Note: the PDK is modified. The flow below ran on IHP SG13G2 with a modified .lib file, in which the cells' delays, pin capacitances and power were randomly rescaled. The results are therefore not those of the original IHP SG13G2. The other PDK files (.lef, .gds, wire RC) are unchanged.

==> src/rtl/grant_decoder.sv <==
// ---------------------------------------------------------------------------
// grant_decoder
//
// Turns an encoded requester index back into a one-hot grant. An accepted
// index is held as a grant for HOLD cycles, then released through a single
// dead (GAP) cycle before the next index can be taken. An abort ends a grant
// early. Completed grants are counted, and an accepted index that names no
// requester raises a sticky error flag.
//
// Ports:
//   clk          rising-edge clock
//   rst          synchronous, active-high reset
//   enc          encoded index of the winning requester (W bits)
//   valid        enc is meaningful this cycle
//   ready        block can accept an index (IDLE and not in reset)
//   abort        end the current grant early (only looked at in GRANT)
//   grant        registered one-hot grant (N bits)
//   grant_valid  high exactly when grant is nonzero
//   done         pulse in the last cycle of a full-length grant
//   err          sticky out-of-range flag, cleared only by rst
//   grant_cnt    count of completed (non-aborted) grants, wraps at 256
// ---------------------------------------------------------------------------
module grant_decoder #(
    parameter int N    = 8,
    parameter int W    = $clog2(N),
    parameter int HOLD = 4
) (
    input  logic         clk,
    input  logic         rst,
    input  logic [W-1:0] enc,
    input  logic         valid,
    output logic         ready,
    input  logic         abort,
    output logic [N-1:0] grant,
    output logic         grant_valid,
    output logic         done,
    output logic         err,
    output logic [7:0]   grant_cnt
);

    // Hold counter only needs to reach HOLD-1; keep at least one bit.
    localparam int CW = (HOLD > 1) ? $clog2(HOLD) : 1;

    typedef enum logic [1:0] {
        ST_IDLE  = 2'd0,
        ST_GRANT = 2'd1,
        ST_GAP   = 2'd2
    } state_t;

    state_t          state_q, state_d;
    logic [W-1:0]    enc_q, enc_d;
    logic [CW-1:0]   cnt_q, cnt_d;
    logic [N-1:0]    grant_q, grant_d;
    logic            gv_q, gv_d;
    logic            err_q, err_d;
    logic [7:0]      gcnt_q, gcnt_d;

    logic            accept;
    logic            in_range;
    logic            last_cycle;

    // ready depends only on state and rst, never on valid.
    assign ready  = (state_q == ST_IDLE) & ~rst;
    assign accept = valid & ready;

    // One extra bit so that N itself is representable (e.g. N=256, W=8).
    assign in_range = ({1'b0, enc} < (W+1)'(N));

    assign last_cycle = (state_q == ST_GRANT) && (cnt_q == '0);

    // Abort in the last grant cycle cancels the completion, so the pulse is
    // masked by the live abort input.
    assign done = last_cycle & ~abort;

    always_comb begin
        state_d = state_q;
        enc_d   = enc_q;
        cnt_d   = cnt_q;
        err_d   = err_q;
        gcnt_d  = gcnt_q;

        case (state_q)
            ST_IDLE: begin
                if (accept) begin
                    if (in_range) begin
                        state_d = ST_GRANT;
                        enc_d   = enc;
                        cnt_d   = CW'(HOLD - 1);
                    end else begin
                        // Nothing to grant: stay IDLE, remember the fault.
                        err_d = 1'b1;
                    end
                end
            end
            ST_GRANT: begin
                if (abort) begin
                    state_d = ST_GAP;
                    cnt_d   = '0;
                end else if (cnt_q == '0) begin
                    state_d = ST_GAP;
                    gcnt_d  = gcnt_q + 8'd1;
                end else begin
                    cnt_d = cnt_q - CW'(1);
                end
            end
            ST_GAP: begin
                state_d = ST_IDLE;
            end
            default: begin
                state_d = ST_IDLE;
            end
        endcase
    end

    // Grant is decoded from the next state so the output itself is a flop.
    generate
        for (genvar gi = 0; gi < N; gi++) begin : g_onehot
            assign grant_d[gi] = (state_d == ST_GRANT) && (enc_d == W'(gi));
        end
    endgenerate

    assign gv_d = (state_d == ST_GRANT);

    always_ff @(posedge clk) begin
        if (rst) begin
            state_q <= ST_IDLE;
            enc_q   <= '0;
            cnt_q   <= '0;
            grant_q <= '0;
            gv_q    <= 1'b0;
            err_q   <= 1'b0;
            gcnt_q  <= 8'd0;
        end else begin
            state_q <= state_d;
            enc_q   <= enc_d;
            cnt_q   <= cnt_d;
            grant_q <= grant_d;
            gv_q    <= gv_d;
            err_q   <= err_d;
            gcnt_q  <= gcnt_d;
        end
    end

    assign grant       = grant_q;
    assign grant_valid = gv_q;
    assign err         = err_q;
    assign grant_cnt   = gcnt_q;

endmodule

==> config.mk <==
export PLATFORM = ihp-sg13g2
export DESIGN_NAME = grant_decoder
export DESIGN_NICKNAME = d
export VERILOG_FILES = /design/src/rtl/grant_decoder.sv
export SDC_FILE = /design/constraint.sdc
export NUM_CORES = 1
export LEC_CHECK = 0
export ABC_AREA = 1
export BUFFER_PORTS_ARGS = -buffer_cell sg13g2_buf_2
export CAP_MARGIN = 20
export CORE_AREA = 25 25 88 91
export CTS_BUF_LIST = sg13g2_buf_4
export DETAILED_ROUTE_END_ITERATION = 8
export DIE_AREA = 0 0 113 116
export LIB_FILES = /design/modified/sg13g2_stdcell_typ_1p20V_25C.lib
export PLACE_DENSITY_LB_ADDON = 0.25
export SLEW_MARGIN = 20
export SYNTH_ARGS = -nofsm -noshare
export SYNTH_HDL_FRONTEND = slang
export SYNTH_SLANG_ARGS = --single-unit
==> constraint.sdc <==
create_clock -name clk -period 1.49 [get_ports clk]
set_clock_uncertainty 0.2 [all_clocks]
set_input_delay 0 -clock clk [delete_from_list [all_inputs] [get_ports clk]]
set_output_delay 0 -clock clk [all_outputs]
set_load 0.01 [all_outputs]
==> ihp-sg13g2_excerpts/config.mk <==
# Some lines of ihp-sg13g2/config.mk
# A value set with ?= is a default, which the design's own settings replace.
export DONT_USE_CELLS += \
sg13g2_lgcp_1 \
sg13g2_sighold \
sg13g2_slgcp_1 \
sg13g2_dfrbp_2
export IO_PLACER_V ?= Metal2
export IO_PLACER_H ?= Metal3
export MIN_ROUTING_LAYER    ?= Metal2
export MAX_ROUTING_LAYER    ?= Metal5
==> ihp-sg13g2_excerpts/tech.lef <==
# Some lines of ihp-sg13g2/lef/sg13g2_tech.lef
LAYER Metal2
  TYPE ROUTING ;
  DIRECTION VERTICAL ;
  PITCH 0.48 ;
  WIDTH 0.20 ;
END Metal2
LAYER Metal3
  TYPE ROUTING ;
  DIRECTION HORIZONTAL ;
  PITCH 0.42 ;
  WIDTH 0.20 ;
END Metal3
LAYER Metal4
  TYPE ROUTING ;
  DIRECTION VERTICAL ;
  PITCH 0.48 ;
  WIDTH 0.20 ;
END Metal4
LAYER Metal5
  TYPE ROUTING ;
  DIRECTION HORIZONTAL ;
  PITCH 0.42 ;
  WIDTH 0.20 ;
END Metal5
# Some lines of ihp-sg13g2/lef/sg13g2_stdcell.lef
SITE CoreSite
  CLASS CORE ;
  SIZE 0.48 BY 3.78 ;
END CoreSite
==> ihp-sg13g2_excerpts/setRC.tcl <==
# Some lines of ihp-sg13g2/setRC.tcl
# kohm/um and pF/um, for estimates until the routed wires are extracted.
set_layer_rc -layer Metal2 -resistance 2.53519E-03 -capacitance 1.69121E-04
set_layer_rc -layer Metal3 -resistance 1.54329E-03 -capacitance 1.82832E-04
set_layer_rc -layer Metal4 -resistance 6.31424E-04 -capacitance 1.66454E-04
set_layer_rc -layer Metal5 -resistance 6.84051E-04 -capacitance 8.57431E-05
set_wire_rc -signal -resistance 2.07259E-03 -capacitance 1.73072E-04
set_wire_rc -clock -resistance 2.48603E-03 -capacitance 1.44812E-04
==> ihp-sg13g2_excerpts/modified/cells.lib <==
/* modified .lib: these are not the original PDK's values */
/* An excerpt, not the whole library; the values are the modified ones that the flow read. It holds,
   for a selection of cell families, the type with the most instances after synthesis of run 1. It
   also covers part of the worst setup path after layout of run 1. Some of that path's arcs have
   their delay table, with only the index points near the path's slews and loads. The other tables
   are samples, cut to their first index points. Everything else is left out. */
/* /design/modified/sg13g2_stdcell_typ_1p20V_25C.lib (modified) */
library (sg13g2_stdcell_typ_1p20V_25C) {
  delay_model : table_lookup;
  capacitive_load_unit (1,pf);
  leakage_power_unit : "1pW";
  time_unit : "1ns";
  voltage_unit : "1V";
  input_threshold_pct_fall : 50;
  input_threshold_pct_rise : 50;
  nom_voltage : 1.2;
  output_threshold_pct_fall : 50;
  output_threshold_pct_rise : 50;
  slew_lower_threshold_pct_fall : 20;
  slew_lower_threshold_pct_rise : 20;
  slew_upper_threshold_pct_fall : 80;
  slew_upper_threshold_pct_rise : 80;
  power_lut_template (POWER_7x7ds1) {
    variable_1 : input_transition_time;
    variable_2 : total_output_net_capacitance;
  }
  lu_table_template (TIMING_DELAY_7x7ds1) {
    variable_1 : input_net_transition;
    variable_2 : total_output_net_capacitance;
  }
  power_lut_template (passive_POWER_7x1ds1) {
    variable_1 : input_transition_time;
  }
  cell (sg13g2_a21oi_1) {
    area : 9.072;
    cell_leakage_power : 96.1607;
    pin (Y) {
      direction : "output";
      function : "!((A1*A2)+B1)";
      timing () {
        related_pin : "A1";
        timing_sense : negative_unate;
        timing_type : combinational;
        cell_rise (TIMING_DELAY_7x7ds1) {
          index_1 ("0.0186, 0.0966, 0.174");
          index_2 ("0.001, 0.0234, 0.039");
          values ( \
            "0.0567613, 0.216231, 0.325171", \
            "0.0879038, 0.255506, 0.364959", \
            "0.104951, 0.288527, 0.399373" \
          );
        }
      }
    }
    pin (A1) {
      direction : "input";
      capacitance : 0.00298378;
    }
    pin (A2) {
      direction : "input";
      capacitance : 0.003019;
    }
    pin (B1) {
      direction : "input";
      capacitance : 0.00284951;
    }
  }
  cell (sg13g2_buf_1) {
    area : 7.2576;
    cell_leakage_power : 76.1187;
    pin (X) {
      direction : "output";
      function : "A";
    }
    pin (A) {
      direction : "input";
      capacitance : 0.00201442;
    }
  }
  cell (sg13g2_buf_2) {
    area : 9.072;
    pin (X) {
      direction : "output";
      function : "A";
      timing () {
        related_pin : "A";
        timing_sense : positive_unate;
        timing_type : combinational;
        cell_fall (TIMING_DELAY_7x7ds1) {
          index_1 ("0.0186, 0.0966");
          index_2 ("0.001, 0.0468");
          values ( \
            "0.0543325, 0.109086", \
            "0.0866225, 0.142533" \
          );
        }
      }
    }
    pin (A) {
      direction : "input";
      capacitance : 0.00233114;
    }
  }
  cell (sg13g2_dfrbpq_1) {
    area : 48.9888;
    cell_leakage_power : 413.518;
    pin (Q) {
      direction : "output";
      function : "IQ";
      timing () {
        related_pin : "CLK";
        timing_sense : non_unate;
        timing_type : rising_edge;
        cell_rise (TIMING_DELAY_7x7ds1) {
          index_1 ("0.0186, 0.0966, 0.174");
          index_2 ("0.001, 0.0234, 0.039");
          values ( \
            "0.148496, 0.210478, 0.251628", \
            "0.184189, 0.246717, 0.287977", \
            "0.208574, 0.270987, 0.312237" \
          );
        }
      }
    }
    pin (CLK) {
      direction : "input";
      capacitance : 0.00216035;
      internal_power () {
        rise_power (passive_POWER_7x1ds1) {
          index_1 ("0.0186, 0.0966, 0.174");
          values ( \
            "0.0144713, 0.0139653, 0.0139998" \
          );
        }
      }
    }
    pin (D) {
      direction : "input";
      capacitance : 0.0011073;
    }
    pin (RESET_B) {
      direction : "input";
      capacitance : 0.00396759;
    }
    ff (IQ,IQN) {
      clear : "RESET_B'";
      clocked_on : "CLK";
      next_state : "D";
    }
  }
  cell (sg13g2_inv_1) {
    area : 5.4432;
    cell_leakage_power : 68.6735;
    pin (Y) {
      direction : "output";
      function : "!(A)";
    }
    pin (A) {
      direction : "input";
      capacitance : 0.00324022;
    }
  }
  cell (sg13g2_inv_8) {
    area : 18.144;
    pin (Y) {
      direction : "output";
      function : "!(A)";
      timing () {
        related_pin : "A";
        timing_sense : negative_unate;
        timing_type : combinational;
        cell_rise (TIMING_DELAY_7x7ds1) {
          index_1 ("0.0186, 0.0966");
          index_2 ("0.001, 0.1872, 0.312");
          values ( \
            "0.0251508, 0.130327, 0.197243", \
            "0.0462764, 0.195603, 0.265226" \
          );
        }
      }
    }
    pin (A) {
      direction : "input";
      capacitance : 0.0253693;
    }
  }
  cell (sg13g2_nand2_1) {
    area : 7.2576;
    cell_leakage_power : 106.432;
    pin (Y) {
      direction : "output";
      function : "!(A*B)";
      internal_power () {
        related_pin : "B";
        rise_power (POWER_7x7ds1) {
          index_1 ("0.0186, 0.0966, 0.174");
          index_2 ("0.001, 0.0234, 0.039");
          values ( \
            "0.00199488, 0.00214576, 0.00212052", \
            "0.00183887, 0.00200654, 0.00201186", \
            "0.00195784, 0.00194348, 0.00198143" \
          );
        }
      }
    }
    pin (A) {
      direction : "input";
      capacitance : 0.00328996;
    }
    pin (B) {
      direction : "input";
      capacitance : 0.00339506;
    }
  }
  cell (sg13g2_nand3_1) {
    area : 9.072;
    pin (Y) {
      direction : "output";
      function : "!(A*B*C)";
      timing () {
        related_pin : "C";
        timing_sense : negative_unate;
        timing_type : combinational;
        cell_fall (TIMING_DELAY_7x7ds1) {
          index_1 ("0.0186, 0.0966");
          index_2 ("0.001, 0.0234, 0.039");
          values ( \
            "0.0634377, 0.213689, 0.316842", \
            "0.0920111, 0.248377, 0.352082" \
          );
        }
      }
    }
    pin (A) {
      direction : "input";
      capacitance : 0.00328294;
    }
    pin (B) {
      direction : "input";
      capacitance : 0.00343082;
    }
    pin (C) {
      direction : "input";
      capacitance : 0.00339625;
    }
  }
  cell (sg13g2_nor2_1) {
    area : 7.2576;
    cell_leakage_power : 106.142;
    pin (Y) {
      direction : "output";
      function : "!(A+B)";
      internal_power () {
        related_pin : "B";
        rise_power (POWER_7x7ds1) {
          index_1 ("0.0186, 0.0966");
          index_2 ("0.001, 0.0234, 0.039");
          values ( \
            "0.00221144, 0.00262507, 0.00262755", \
            "0.00212886, 0.0023743, 0.00240947" \
          );
        }
      }
    }
    pin (A) {
      direction : "input";
      capacitance : 0.00346638;
    }
    pin (B) {
      direction : "input";
      capacitance : 0.00332773;
    }
  }
  cell (sg13g2_nor3_1) {
    area : 9.072;
    pin (Y) {
      direction : "output";
      function : "!(A+B+C)";
      timing () {
        related_pin : "C";
        timing_sense : negative_unate;
        timing_type : combinational;
        cell_rise (TIMING_DELAY_7x7ds1) {
          index_1 ("0.0186, 0.0966, 0.174");
          index_2 ("0.001, 0.0234");
          values ( \
            "0.0456251, 0.212399", \
            "0.0663402, 0.236816", \
            "0.0800101, 0.261987" \
          );
        }
      }
    }
    pin (A) {
      direction : "input";
      capacitance : 0.00343252;
    }
    pin (B) {
      direction : "input";
      capacitance : 0.00344538;
    }
    pin (C) {
      direction : "input";
      capacitance : 0.00330459;
    }
  }
  cell (sg13g2_o21ai_1) {
    area : 9.072;
    cell_leakage_power : 108.91;
    pin (Y) {
      direction : "output";
      function : "!((A1+A2)*B1)";
      timing () {
        related_pin : "A1";
        timing_sense : negative_unate;
        timing_type : combinational;
        cell_rise (TIMING_DELAY_7x7ds1) {
          index_1 ("0.0186, 0.0966, 0.174");
          index_2 ("0.001, 0.0234");
          values ( \
            "0.0949149, 0.31755", \
            "0.135395, 0.363565", \
            "0.161715, 0.402946" \
          );
        }
      }
    }
    pin (A1) {
      direction : "input";
      capacitance : 0.00306811;
    }
    pin (A2) {
      direction : "input";
      capacitance : 0.00303995;
    }
    pin (B1) {
      direction : "input";
      capacitance : 0.00292076;
    }
  }
  cell (sg13g2_tiehi) {
    area : 7.2576;
    cell_leakage_power : 80.1312;
    pin (L_HI) {
      direction : "output";
      function : "1";
    }
  }
}
(results with the modified .lib)
; Cells and area after synthesis of run 1, for the excerpt's cell types
[synth_cells_by_type]
columns = cell_type, count, total_area_um2
row1 = nor2_1, 37, 268.5
row2 = dfrbpq_1, 23, 1126.7
row3 = nor3_1, 16, 145.2
row4 = inv_1, 11, 59.9
row5 = nand2_1, 10, 72.6
row6 = buf_1, 2, 14.5
row7 = inv_8, 1, 18.1
row8 = a21oi_1, 1, 9.1
row9 = nand3_1, 1, 9.1
row10 = o21ai_1, 1, 9.1
row11 = tiehi, 1, 7.3
row12 = types not in the excerpt (7), 18, 201.4
row13 = total, 122, 1941.4

; Slew, load and delay along the final worst setup path of run 1
; With extracted wires. A load is pins plus wire; the timer also models wire resistance, so a delay can differ from the table's value at that load.
[layout_path_start]
path_type = input to register
port_arrival_ns = 0.0000
[layout_path_arcs]
columns = cell_type, arc, edge_in_out, wire_delay_in_ns, input_slew_ns, load_pF, cell_delay_ns
row1 = dlygate4sd3_1, A->X, fall->fall, 0.0000, 0.0001, 0.0055, 0.3244
row2 = buf_2, A->X, fall->fall, 0.0001, 0.0390, 0.0345, 0.1026
row3 = inv_8, A->Y, fall->rise, 0.0007, 0.0580, 0.0052, 0.0387
row4 = nand3_1, C->Y, rise->fall, 0.0001, 0.0273, 0.0115, 0.1375
row5 = buf_1, A->X, fall->fall, 0.0002, 0.1337, 0.0134, 0.1128
row6 = nor3_1, C->Y, fall->rise, 0.0001, 0.0466, 0.0097, 0.1186
row7 = nor3_1, B->Y, rise->fall, 0.0001, 0.1295, 0.0079, 0.0711
row8 = dlygate4sd3_1, A->X, fall->fall, 0.0001, 0.0513, 0.0023, 0.3395
[layout_capture]
t_arrival_ns = 1.2465
t_required_ns = 1.3447
setup_slack_ns = 0.0982

(results with the modified .lib)
==> results of run 1 <==
[cell families after synthesis]
group                  share of synthesized area
and+or+nand+nor                           0.3243
DFF                                       0.5804
buffers and inverters                    0.07850
AOI/OAI and AO/OA                       0.009346
other                                   0.007477
[layout make-up]
type	count	area, um2	share of cell area
clock buffer	5	72.58	0.02907
clock inverter	1	5.443	0.002180
inverter	14	92.53	0.03706
multi-input combinational	80	647.7	0.2594
sequential	23	1127	0.4513
tie	24	174.2	0.06977
timing repair buffer	37	377.4	0.1512
[stage by stage]
| step | hold slack, ns | power (mW) | worst slack (ns) | utilization | cell area (um2) |
|---|---|---|---|---|---|
| after floorplan | -0.09891 | 1.193 | 0.2257 | - | 2101 |
| after global placement | -0.02102 | 1.211 | 0.2035 | 0.5747 | 2304 |
| after detailed placement | -0.02035 | 1.213 | 0.1315 | 0.5747 | 2304 |
| after CTS | 0.04510 | 1.454 | 0.09803 | 0.6226 | 2497 |
| after global routing | 0.1074 | 1.493 | 0.01316 | 0.6226 | 2497 |
| final | 0.05982 | 1.445 | 0.09825 | 0.6226 | 2497 |
[sequential cells by signal, summed over array words and instances, names as in the netlist]
register,cells
grant_cnt,8
grant,8
state_q,1
cnt_q,2
enc_q,3
grant_valid,1
[routing by layer]
metal	part of all wire	track usage
Metal2	0.58	0.09634
Metal3	0.42	0.06243
Metal4	0.0050	0
Metal5	0	0
[worst reg2reg max path, stage by stage (launching register included)]
cell	delay [ns]
dfrbpq_1	0.20
inv_1	0.09
nor3_1	0.13
inv_1	0.11
o21ai_1	0.30
nand2_2	0.16
nor2_1	0.06
[Yosys cell counts]
cell	n
inv_1	11
nand2_1	10
buf_1	2
o21ai_1	1
tielo	1
nor2b_1	8
nor3_1	16
nor2_2	1
buf_16	1
nand3_1	1
inv_8	1
nand2b_1	2
tiehi	1
nand2_2	3
a21oi_1	1
dfrbpq_1	23
inv_2	2
nor2_1	37
[power by group]
part	switching, mW	internal [mW]	total [mW]
logic	0.0530	0.0361	0.0891
registers	0.00498	1.12	1.12
clock network	0.112	0.120	0.232
[final timing paths]
kind	from	endpoint	slack (ns)	cells after the start
min reg2reg	grant_cnt[2]	grant_cnt[2]	0.09	2
min	valid	enc_q[1]	0.06	5
max	rst	enc_q[0]	0.1	8
max reg2reg	grant_valid	grant[6]	0.12	6
==> impl_metrics.env, run 1 <==
export IMPL_netlist_area_leader_share=0.5804
export IMPL_slew_violations=0
export IMPL_nWellTaps=0
export IMPL_synthCells=122
export IMPL_worstHoldPathType="primary input to flop"
export IMPL_area_growth_pct=28.60
export IMPL_cts_sinks=23
export IMPL_yosysSeqAreaShare=0.5804
export IMPL_post_cts_setup_buffer_count=0
export IMPL_rsz0062_at_grt="false"
export IMPL_clkLatencyLatePin_ns=0.16
export IMPL_end_kind="flop"
export IMPL_dr_pass1_iters=4
export IMPL_period_needed_ns=1.392
export IMPL_critPathMaxStageDelay_ns=0.34
export IMPL_grt_max_degree=9
export IMPL_syn_area_um2=1941
export IMPL_die_area_um2=13110
export IMPL_io_pins=27
export IMPL_die_w_um=113
export IMPL_dp_cells=171
export IMPL_h_tree_depth=2
export IMPL_synth_area_leaders="dfrbpq_1 (58%), nor2_1 (14%), nor3_1 (7.5%)"
export IMPL_worst_pin_slew_ns=0.3066
export IMPL_path_cells="dlygate4sd3_1 > buf_2 > inv_8 > nand3_1 > buf_1 > nor3_1 > nor3_1 > dlygate4sd3_1"
export IMPL_avgSynthCellArea_um2=15.91
export IMPL_drc=0
export IMPL_worst_path_buf_inv=5
export IMPL_required_ns=1.34
export IMPL_post_cts_resized=0
export IMPL_fin_cells=184
export IMPL_routed_wl_um=3377
export IMPL_clkTransAtPathRegs_ns=0.04
export IMPL_grt_total_usage=0.03890
export IMPL_cp_start_kind="primary input"
export IMPL_crit_type="primary input to flop"
export IMPL_fmax_ghz=0.7185
export IMPL_cts_root_buf="buf_4"
export IMPL_hold_viol=0
export IMPL_final_cell_mix="nor2_1 (37), buf_2 (25), dfrbpq_1 (23), tiehi (23), nor3_1 (16)"
export IMPL_cpLargestDelayFamily="buffers and inverters"
export IMPL_cp_max_fo=3
export IMPL_num_antenna_cells=0
export IMPL_ir_worst_vdd_uv=2762
export IMPL_drtIter0Drc=31
export IMPL_die_h_um=116
export IMPL_outcome="finished clean"
export IMPL_crit_arrival_ns=1.25
export IMPL_metal2_length_um=1943
export IMPL_grt_remaining_overflow=0
export IMPL_final_common_cell="nor2_1"
export IMPL_tns_ns=0
export IMPL_slowest_stage="dlygate4sd3_1"
export IMPL_wl_metal3_um=1416
export IMPL_p_leak_nw=128.3
export IMPL_final_nets=192
export IMPL_rows=17
export IMPL_hold_buffers=7
export IMPL_grt_pass1_vias=954
export IMPL_cts_made_buffers=5
export IMPL_drv_cap=0
export IMPL_start_util=0.4842
export IMPL_fin_crit_sh=0.9341
export IMPL_antenna_found_initial=0
export IMPL_setup_violations=0
export IMPL_cts_tree="done"
export IMPL_ctsLongestPathBuffers=2
export IMPL_drv_fanout=0
export IMPL_dpl_hpwl_um=2842
export IMPL_num_vias=865
export IMPL_vias_per_cell=4.701
export IMPL_wl_metal4_um=17
export IMPL_drt_wirelength_per_cell_um=18.35
export IMPL_grt_pass1_wl_um=5587
export IMPL_p_per_area_nw_per_um2=578.6
export IMPL_relSlewSlack=0.8777
export IMPL_synth_top_area_cell="dfrbpq_1"
export IMPL_gp_congestion=0.5175
export IMPL_ys_seq_elements=23
export IMPL_yosysWarnings=1
export IMPL_n_fill_cell=223
export IMPL_core_um2=4010
export IMPL_synth_cell_types=18
export IMPL_io_buffers=25
export IMPL_final_layout_size_suffix_gt1_frac=0.2011
export IMPL_ant_nets=0
No activity file was read; power rests on OpenSTA's default activity.
==> run 2: changes to the inputs <==
--- a/config.mk
+++ b/config.mk
@@ -14,6 +14,7 @@
 export DIE_AREA = 0 0 113 116
 export LIB_FILES = /design/modified/sg13g2_stdcell_typ_1p20V_25C.lib
 export PLACE_DENSITY_LB_ADDON = 0.25
+export SETUP_SLACK_MARGIN = 0.1
 export SLEW_MARGIN = 20
 export SYNTH_ARGS = -nofsm -noshare
 export SYNTH_HDL_FRONTEND = slang
(results with the modified .lib)
==> impl_metrics.env, run 2 (synthesis gave the netlist of run 1 again) <==
export IMPL_antenna_found_initial=0
export IMPL_routed_wl_um=3726
export IMPL_hold_viol=0
export IMPL_slew_violations=0
export IMPL_drtIter0Drc=48
export IMPL_cp_max_fo=4
export IMPL_core_um2=4010
export IMPL_io_pins=27
export IMPL_preCtsSetupSlack_ns=0.1315
export IMPL_cts_sinks=23
export IMPL_r2r_slack_ns=0.09
export IMPL_dpl_hpwl_um=2842
export IMPL_worstHoldPathType="primary input to flop"
export IMPL_whs_ns=0.06948
export IMPL_die_h_um=116
export IMPL_setup_violations=0
export IMPL_grt_total_usage=0.03953
export IMPL_end_kind="flop"
export IMPL_num_vias=880
export IMPL_rows=17
export IMPL_p_leak_nw=123.6
export IMPL_cts_made_buffers=5
export IMPL_cts_tree="done"
export IMPL_area_growth_pct=32.34
export IMPL_grt_max_degree=9
export IMPL_drc=0
export IMPL_outcome="finished clean"
export IMPL_gp_congestion=0.5175
export IMPL_io_buffers=25
export IMPL_fin_crit_sh=0.9376
export IMPL_grt_pass1_vias=957
export IMPL_worst_pin_slew_ns=0.1775
export IMPL_cp_startpoint="grant_valid"
export IMPL_finalPower_mw=1.455
export IMPL_final_common_cell="nor2_1"
export IMPL_grt_remaining_overflow=0
export IMPL_nWellTaps=0
export IMPL_drv_fanout=0
export IMPL_final_util=0.6407
export IMPL_crit_type="flop to flop"
export IMPL_cp_start_kind="flop"
export IMPL_required_ns=1.34
export IMPL_hold_start="valid"
export IMPL_p_per_area_nw_per_um2=566.3
export IMPL_die_area_um2=13110
export IMPL_final_cell_mix="nor2_1 (34), buf_2 (29), dfrbpq_1 (23), tiehi (23), nor3_1 (13)"
export IMPL_ant_nets=0
export IMPL_clkLatencyLatePin_ns=0.16
export IMPL_final_nets=195
export IMPL_h_tree_depth=2
export IMPL_period_needed_ns=1.397
export IMPL_dr_pass1_iters=4
export IMPL_crit_arrival_ns=1.25
export IMPL_fmax_ghz=0.7158
export IMPL_grt_pass1_wl_um=5659
export IMPL_drt_wirelength_per_cell_um=19.93
export IMPL_ctsLongestPathBuffers=2
export IMPL_rsz0062_at_grt="true"
export IMPL_start_util=0.4842
export IMPL_vias_per_cell=4.706
export IMPL_cts_root_buf="buf_4"
export IMPL_clkTransAtPathRegs_ns=0.04
export IMPL_relSlewSlack=0.9292
export IMPL_finalWorstSetupSlack_ns=0.09296
export IMPL_ir_worst_vdd_uv=2420
export IMPL_tns_ns=0
export IMPL_drv_cap=0
export IMPL_num_antenna_cells=0
export IMPL_die_w_um=113
export IMPL_critical_path_reg2reg_startpoint="grant_valid"
export IMPL_final_layout_size_suffix_gt1_frac=0.2674
==> run 2: final cells by class <==
class                           count  area, um2
Multi-Input combinational cell     80      691.3
Clock buffer                        5      72.58
Inverter                           14      92.53
Fill cell                         218       1441
Sequential cell                    23       1127
Tie cell                           24      174.2
Clock inverter                      1      5.443
Timing Repair Buffer               40      406.4
==> run 2: worst paths after layout <==
check | end | cells after the start
max | enc_q[0] | 7
min | enc_q[1] | 5
max reg2reg | enc_q[0] | 7
min reg2reg | grant_cnt[2] | 2
==> run 2: what timing repair did <==
| action | 4_1_cts | 5_1_grt |
|---|---|---|
| resized for setup | 0 | 10 |
| setup buffers | 0 | 3 |
| endpoints found under the hold margin | 23 | 0 |
| hold buffers | 7 | 0 |
| setup endpoints to repair | 0 | 12 |
==> run 2: worst max-delay path: stages (launching register included) <==
cell and delay, ns:
dfrbpq_1 0.19, inv_1 0.10, nand3_1 0.12, buf_2 0.09, buf_2 0.08, nor3_2 0.11
nor3_2 0.06, dlygate4sd3_1 0.34
==> run 2: power breakdown <==
group	total (mW)	internal, mW	switching (mW)
combinational	0.100	0.0407	0.0596
clock	0.230	0.120	0.110
sequential	1.12	1.12	0.00518
total	1.45	1.28	0.175
==> run 2: metrics by stage <==
stage	instances	area (um2)
final	187	2569
after detailed placement	171	2304
after global placement	171	2304
after global routing	187	2569
after CTS	184	2497
after floorplan	144	2101
==> run 2: routing by layer <==
metal	track usage	wire length, um	vias to the layer above
Metal5	0	0	-
Metal4	0	20	0
Metal3	0.06355	1437	4
Metal2	0.09775	2268	380
Metal1	-	-	496
==> run 3: changes to the inputs <==
--- a/config.mk
+++ b/config.mk
@@ -8,10 +8,12 @@
 export ABC_AREA = 1
 export BUFFER_PORTS_ARGS = -buffer_cell sg13g2_buf_2
 export CAP_MARGIN = 20
-export CORE_AREA = 25 25 88 91
+export CELL_PAD_IN_SITES_DETAIL_PLACEMENT = 1
+export CELL_PAD_IN_SITES_GLOBAL_PLACEMENT = 1
+export CORE_MARGIN = 25
+export CORE_UTILIZATION = 42
 export CTS_BUF_LIST = sg13g2_buf_4
 export DETAILED_ROUTE_END_ITERATION = 8
-export DIE_AREA = 0 0 113 116
 export LIB_FILES = /design/modified/sg13g2_stdcell_typ_1p20V_25C.lib
 export PLACE_DENSITY_LB_ADDON = 0.25
 export SETUP_SLACK_MARGIN = 0.1
(results with the modified .lib)
==> impl_metrics.env, run 3 (synthesis gave the netlist of run 1 again) <==
export IMPL_final_cell_mix="nor2_1 (35), buf_2 (26), dfrbpq_1 (23), tiehi (23), nor3_1 (15)"
export IMPL_num_antenna_cells=0
export IMPL_ant_nets=0
export IMPL_pwr_share_seq=0.775
export IMPL_area_growth_pct=29.72
export IMPL_grt_remaining_overflow=0
export IMPL_required_ns=1.33
export IMPL_r2r_slack_ns=0.23
export IMPL_grt_pass1_wl_um=5803
export IMPL_p_per_area_nw_per_um2=575.7
export IMPL_whs_ns=0.01517
export IMPL_slew_violations=0
export IMPL_p_comb_frac=0.064
export IMPL_fin_cells=184
export IMPL_start_util=0.4496
export IMPL_p_sw_mw=0.1750
export IMPL_cts_sinks=23
export IMPL_core_um2=4318
export IMPL_place_area_um2=2312
export IMPL_cts_tree="done"
export IMPL_vias_per_cell=4.402
export IMPL_cp_start_kind="primary input"
export IMPL_drtIter0Drc=40
export IMPL_clkLatencyLatePin_ns=0.16
export IMPL_finalWorstSetupSlack_ns=0.2022
export IMPL_outcome="finished clean"
export IMPL_crit_arrival_ns=1.13
export IMPL_p_int_mw=1.275
export IMPL_antenna_found_initial=0
export IMPL_routed_wl_um=3613
export IMPL_die_area_um2=13920
export IMPL_final_common_cell="nor2_1"
export IMPL_fin_crit_sh=0.8643
export IMPL_gp_congestion=0.4975
export IMPL_dp_cells=172
export IMPL_ctsLongestPathBuffers=2
export IMPL_setup_violations=0
export IMPL_worstHoldPathType="primary input to flop"
export IMPL_drc=0
export IMPL_die_w_um=118.0
export IMPL_rows=17
export IMPL_die_h_um=118.0
export IMPL_h_tree_depth=2
export IMPL_worst_pin_slew_ns=0.1773
export IMPL_p_leak_nw=129.9
export IMPL_regArea_um2=1127
export IMPL_cp_max_fo=6
export IMPL_n_fill_cell=309
export IMPL_critical_path_reg2reg_startpoint="grant_valid"
export IMPL_preCtsSetupSlack_ns=0.1791
export IMPL_multi_input_area_um2=673.1
export IMPL_num_vias=810
export IMPL_hold_start="valid"
export IMPL_relSlewSlack=0.9293
export IMPL_io_pins=27
export IMPL_crit_type="primary input to flop"
export IMPL_dr_pass1_iters=2
export IMPL_grt_pass1_vias=912
export IMPL_end_kind="flop"
export IMPL_io_buffers=25
export IMPL_reg2reg_to="grant[0]"
export IMPL_drv_cap=0
export IMPL_final_util=0.5832
export IMPL_grt_max_degree=9
export IMPL_rsz0062_at_grt="false"
export IMPL_cts_made_buffers=5
export IMPL_finalPower_mw=1.450
export IMPL_drv_fanout=0
export IMPL_power_share_switching=0.1207
export IMPL_dpl_hpwl_um=2967
export IMPL_period_needed_ns=1.288
export IMPL_hold_end="enc_q[0]"
export IMPL_grt_total_usage=0.03888
export IMPL_ff2ff_path_depth=8
export IMPL_pwr_share_clk=0.161
export IMPL_final_layout_size_suffix_gt1_frac=0.2500
export IMPL_stdcell_area_um2=2518
export IMPL_nWellTaps=0
export IMPL_drt_wirelength_per_cell_um=19.64
export IMPL_hold_viol=0
export IMPL_final_nets=192
export IMPL_clkTransAtPathRegs_ns=0.04
export IMPL_metal2_length_um=2236
export IMPL_tns_ns=0
export IMPL_whs_path_depth=4
export IMPL_wl_metal3_um=1364
export IMPL_ir_worst_vdd_uv=4724
export IMPL_wl_metal4_um=12
export IMPL_cts_root_buf="buf_4"
export IMPL_fmax_ghz=0.7765
[run 3: cell count changes in the layout (fill, tap and decap cells not counted)]
cell / delta
buf_1: +1
buf_2: -3
dlygate4sd3_1: -1
inv_1: -2
inv_2: +2
nand2_1: -1
nand2_2: +1
nor2_1: +1
nor2_2: -1
nor2b_1: +1
nor2b_2: -1
nor3_1: +2
nor3_2: -2
[run 3: how the worst max path moves through the flow]
stage	from	to	slack, ns
after floorplan	grant_valid	grant[2]	0.23
after global placement	grant_valid	grant[7]	0.26
after detailed placement	grant_valid	grant[0]	0.18
after CTS	rst	grant[0]	0.14
after global routing	grant_valid	grant[0]	0.10
final	rst	grant[0]	0.20
[run 3: repair_timing]
action / 4_1_cts / 5_1_grt
resized for setup: 0 / 9
endpoints found under the hold margin: 16 / 1
setup endpoints to repair: 0 / 11
hold buffers: 5 / 1
setup buffers: 0 / 0
[run 3: cell type report]
cell class	count	share of cell area
flip-flops and latches	23	0.4474
multi-input cells	80	0.2673
tie cells	24	0.06916
clock buffers	5	0.02882
repair buffers	37	0.1470
clock inverters	1	0.002161
inverters	14	0.03818
[run 3: routing by layer]
metal / GRT usage / vias up / part of all wire
Metal1: - / 491 / -
Metal2: 0.1064 / 317 / 0.62
Metal3: 0.05526 / 2 / 0.38
Metal4: 0 / 0 / 0.0033
Metal5: 0 / - / 0
[run 3: power groups by stage]
stage | clock [mW] | combinational (mW) | sequential (mW)
floorplan | 0 | 0.0575 | 1.14
finish | 0.234 | 0.0921 | 1.12
global route | 0.272 | 0.105 | 1.12
detailed placement | 0 | 0.0806 | 1.14
global placement | 0 | 0.0778 | 1.13
CTS | 0.244 | 0.0877 | 1.12
[run 3: worst max-delay path: stages]
cell           delay (ns)
dlygate4sd3_1        0.32
buf_2                0.12
inv_8                0.04
nand3_1              0.12
nor2_2               0.08
buf_2                0.11
nor2b_1              0.05
nor2b_1              0.10
nand2_2              0.12
nor2_1               0.06
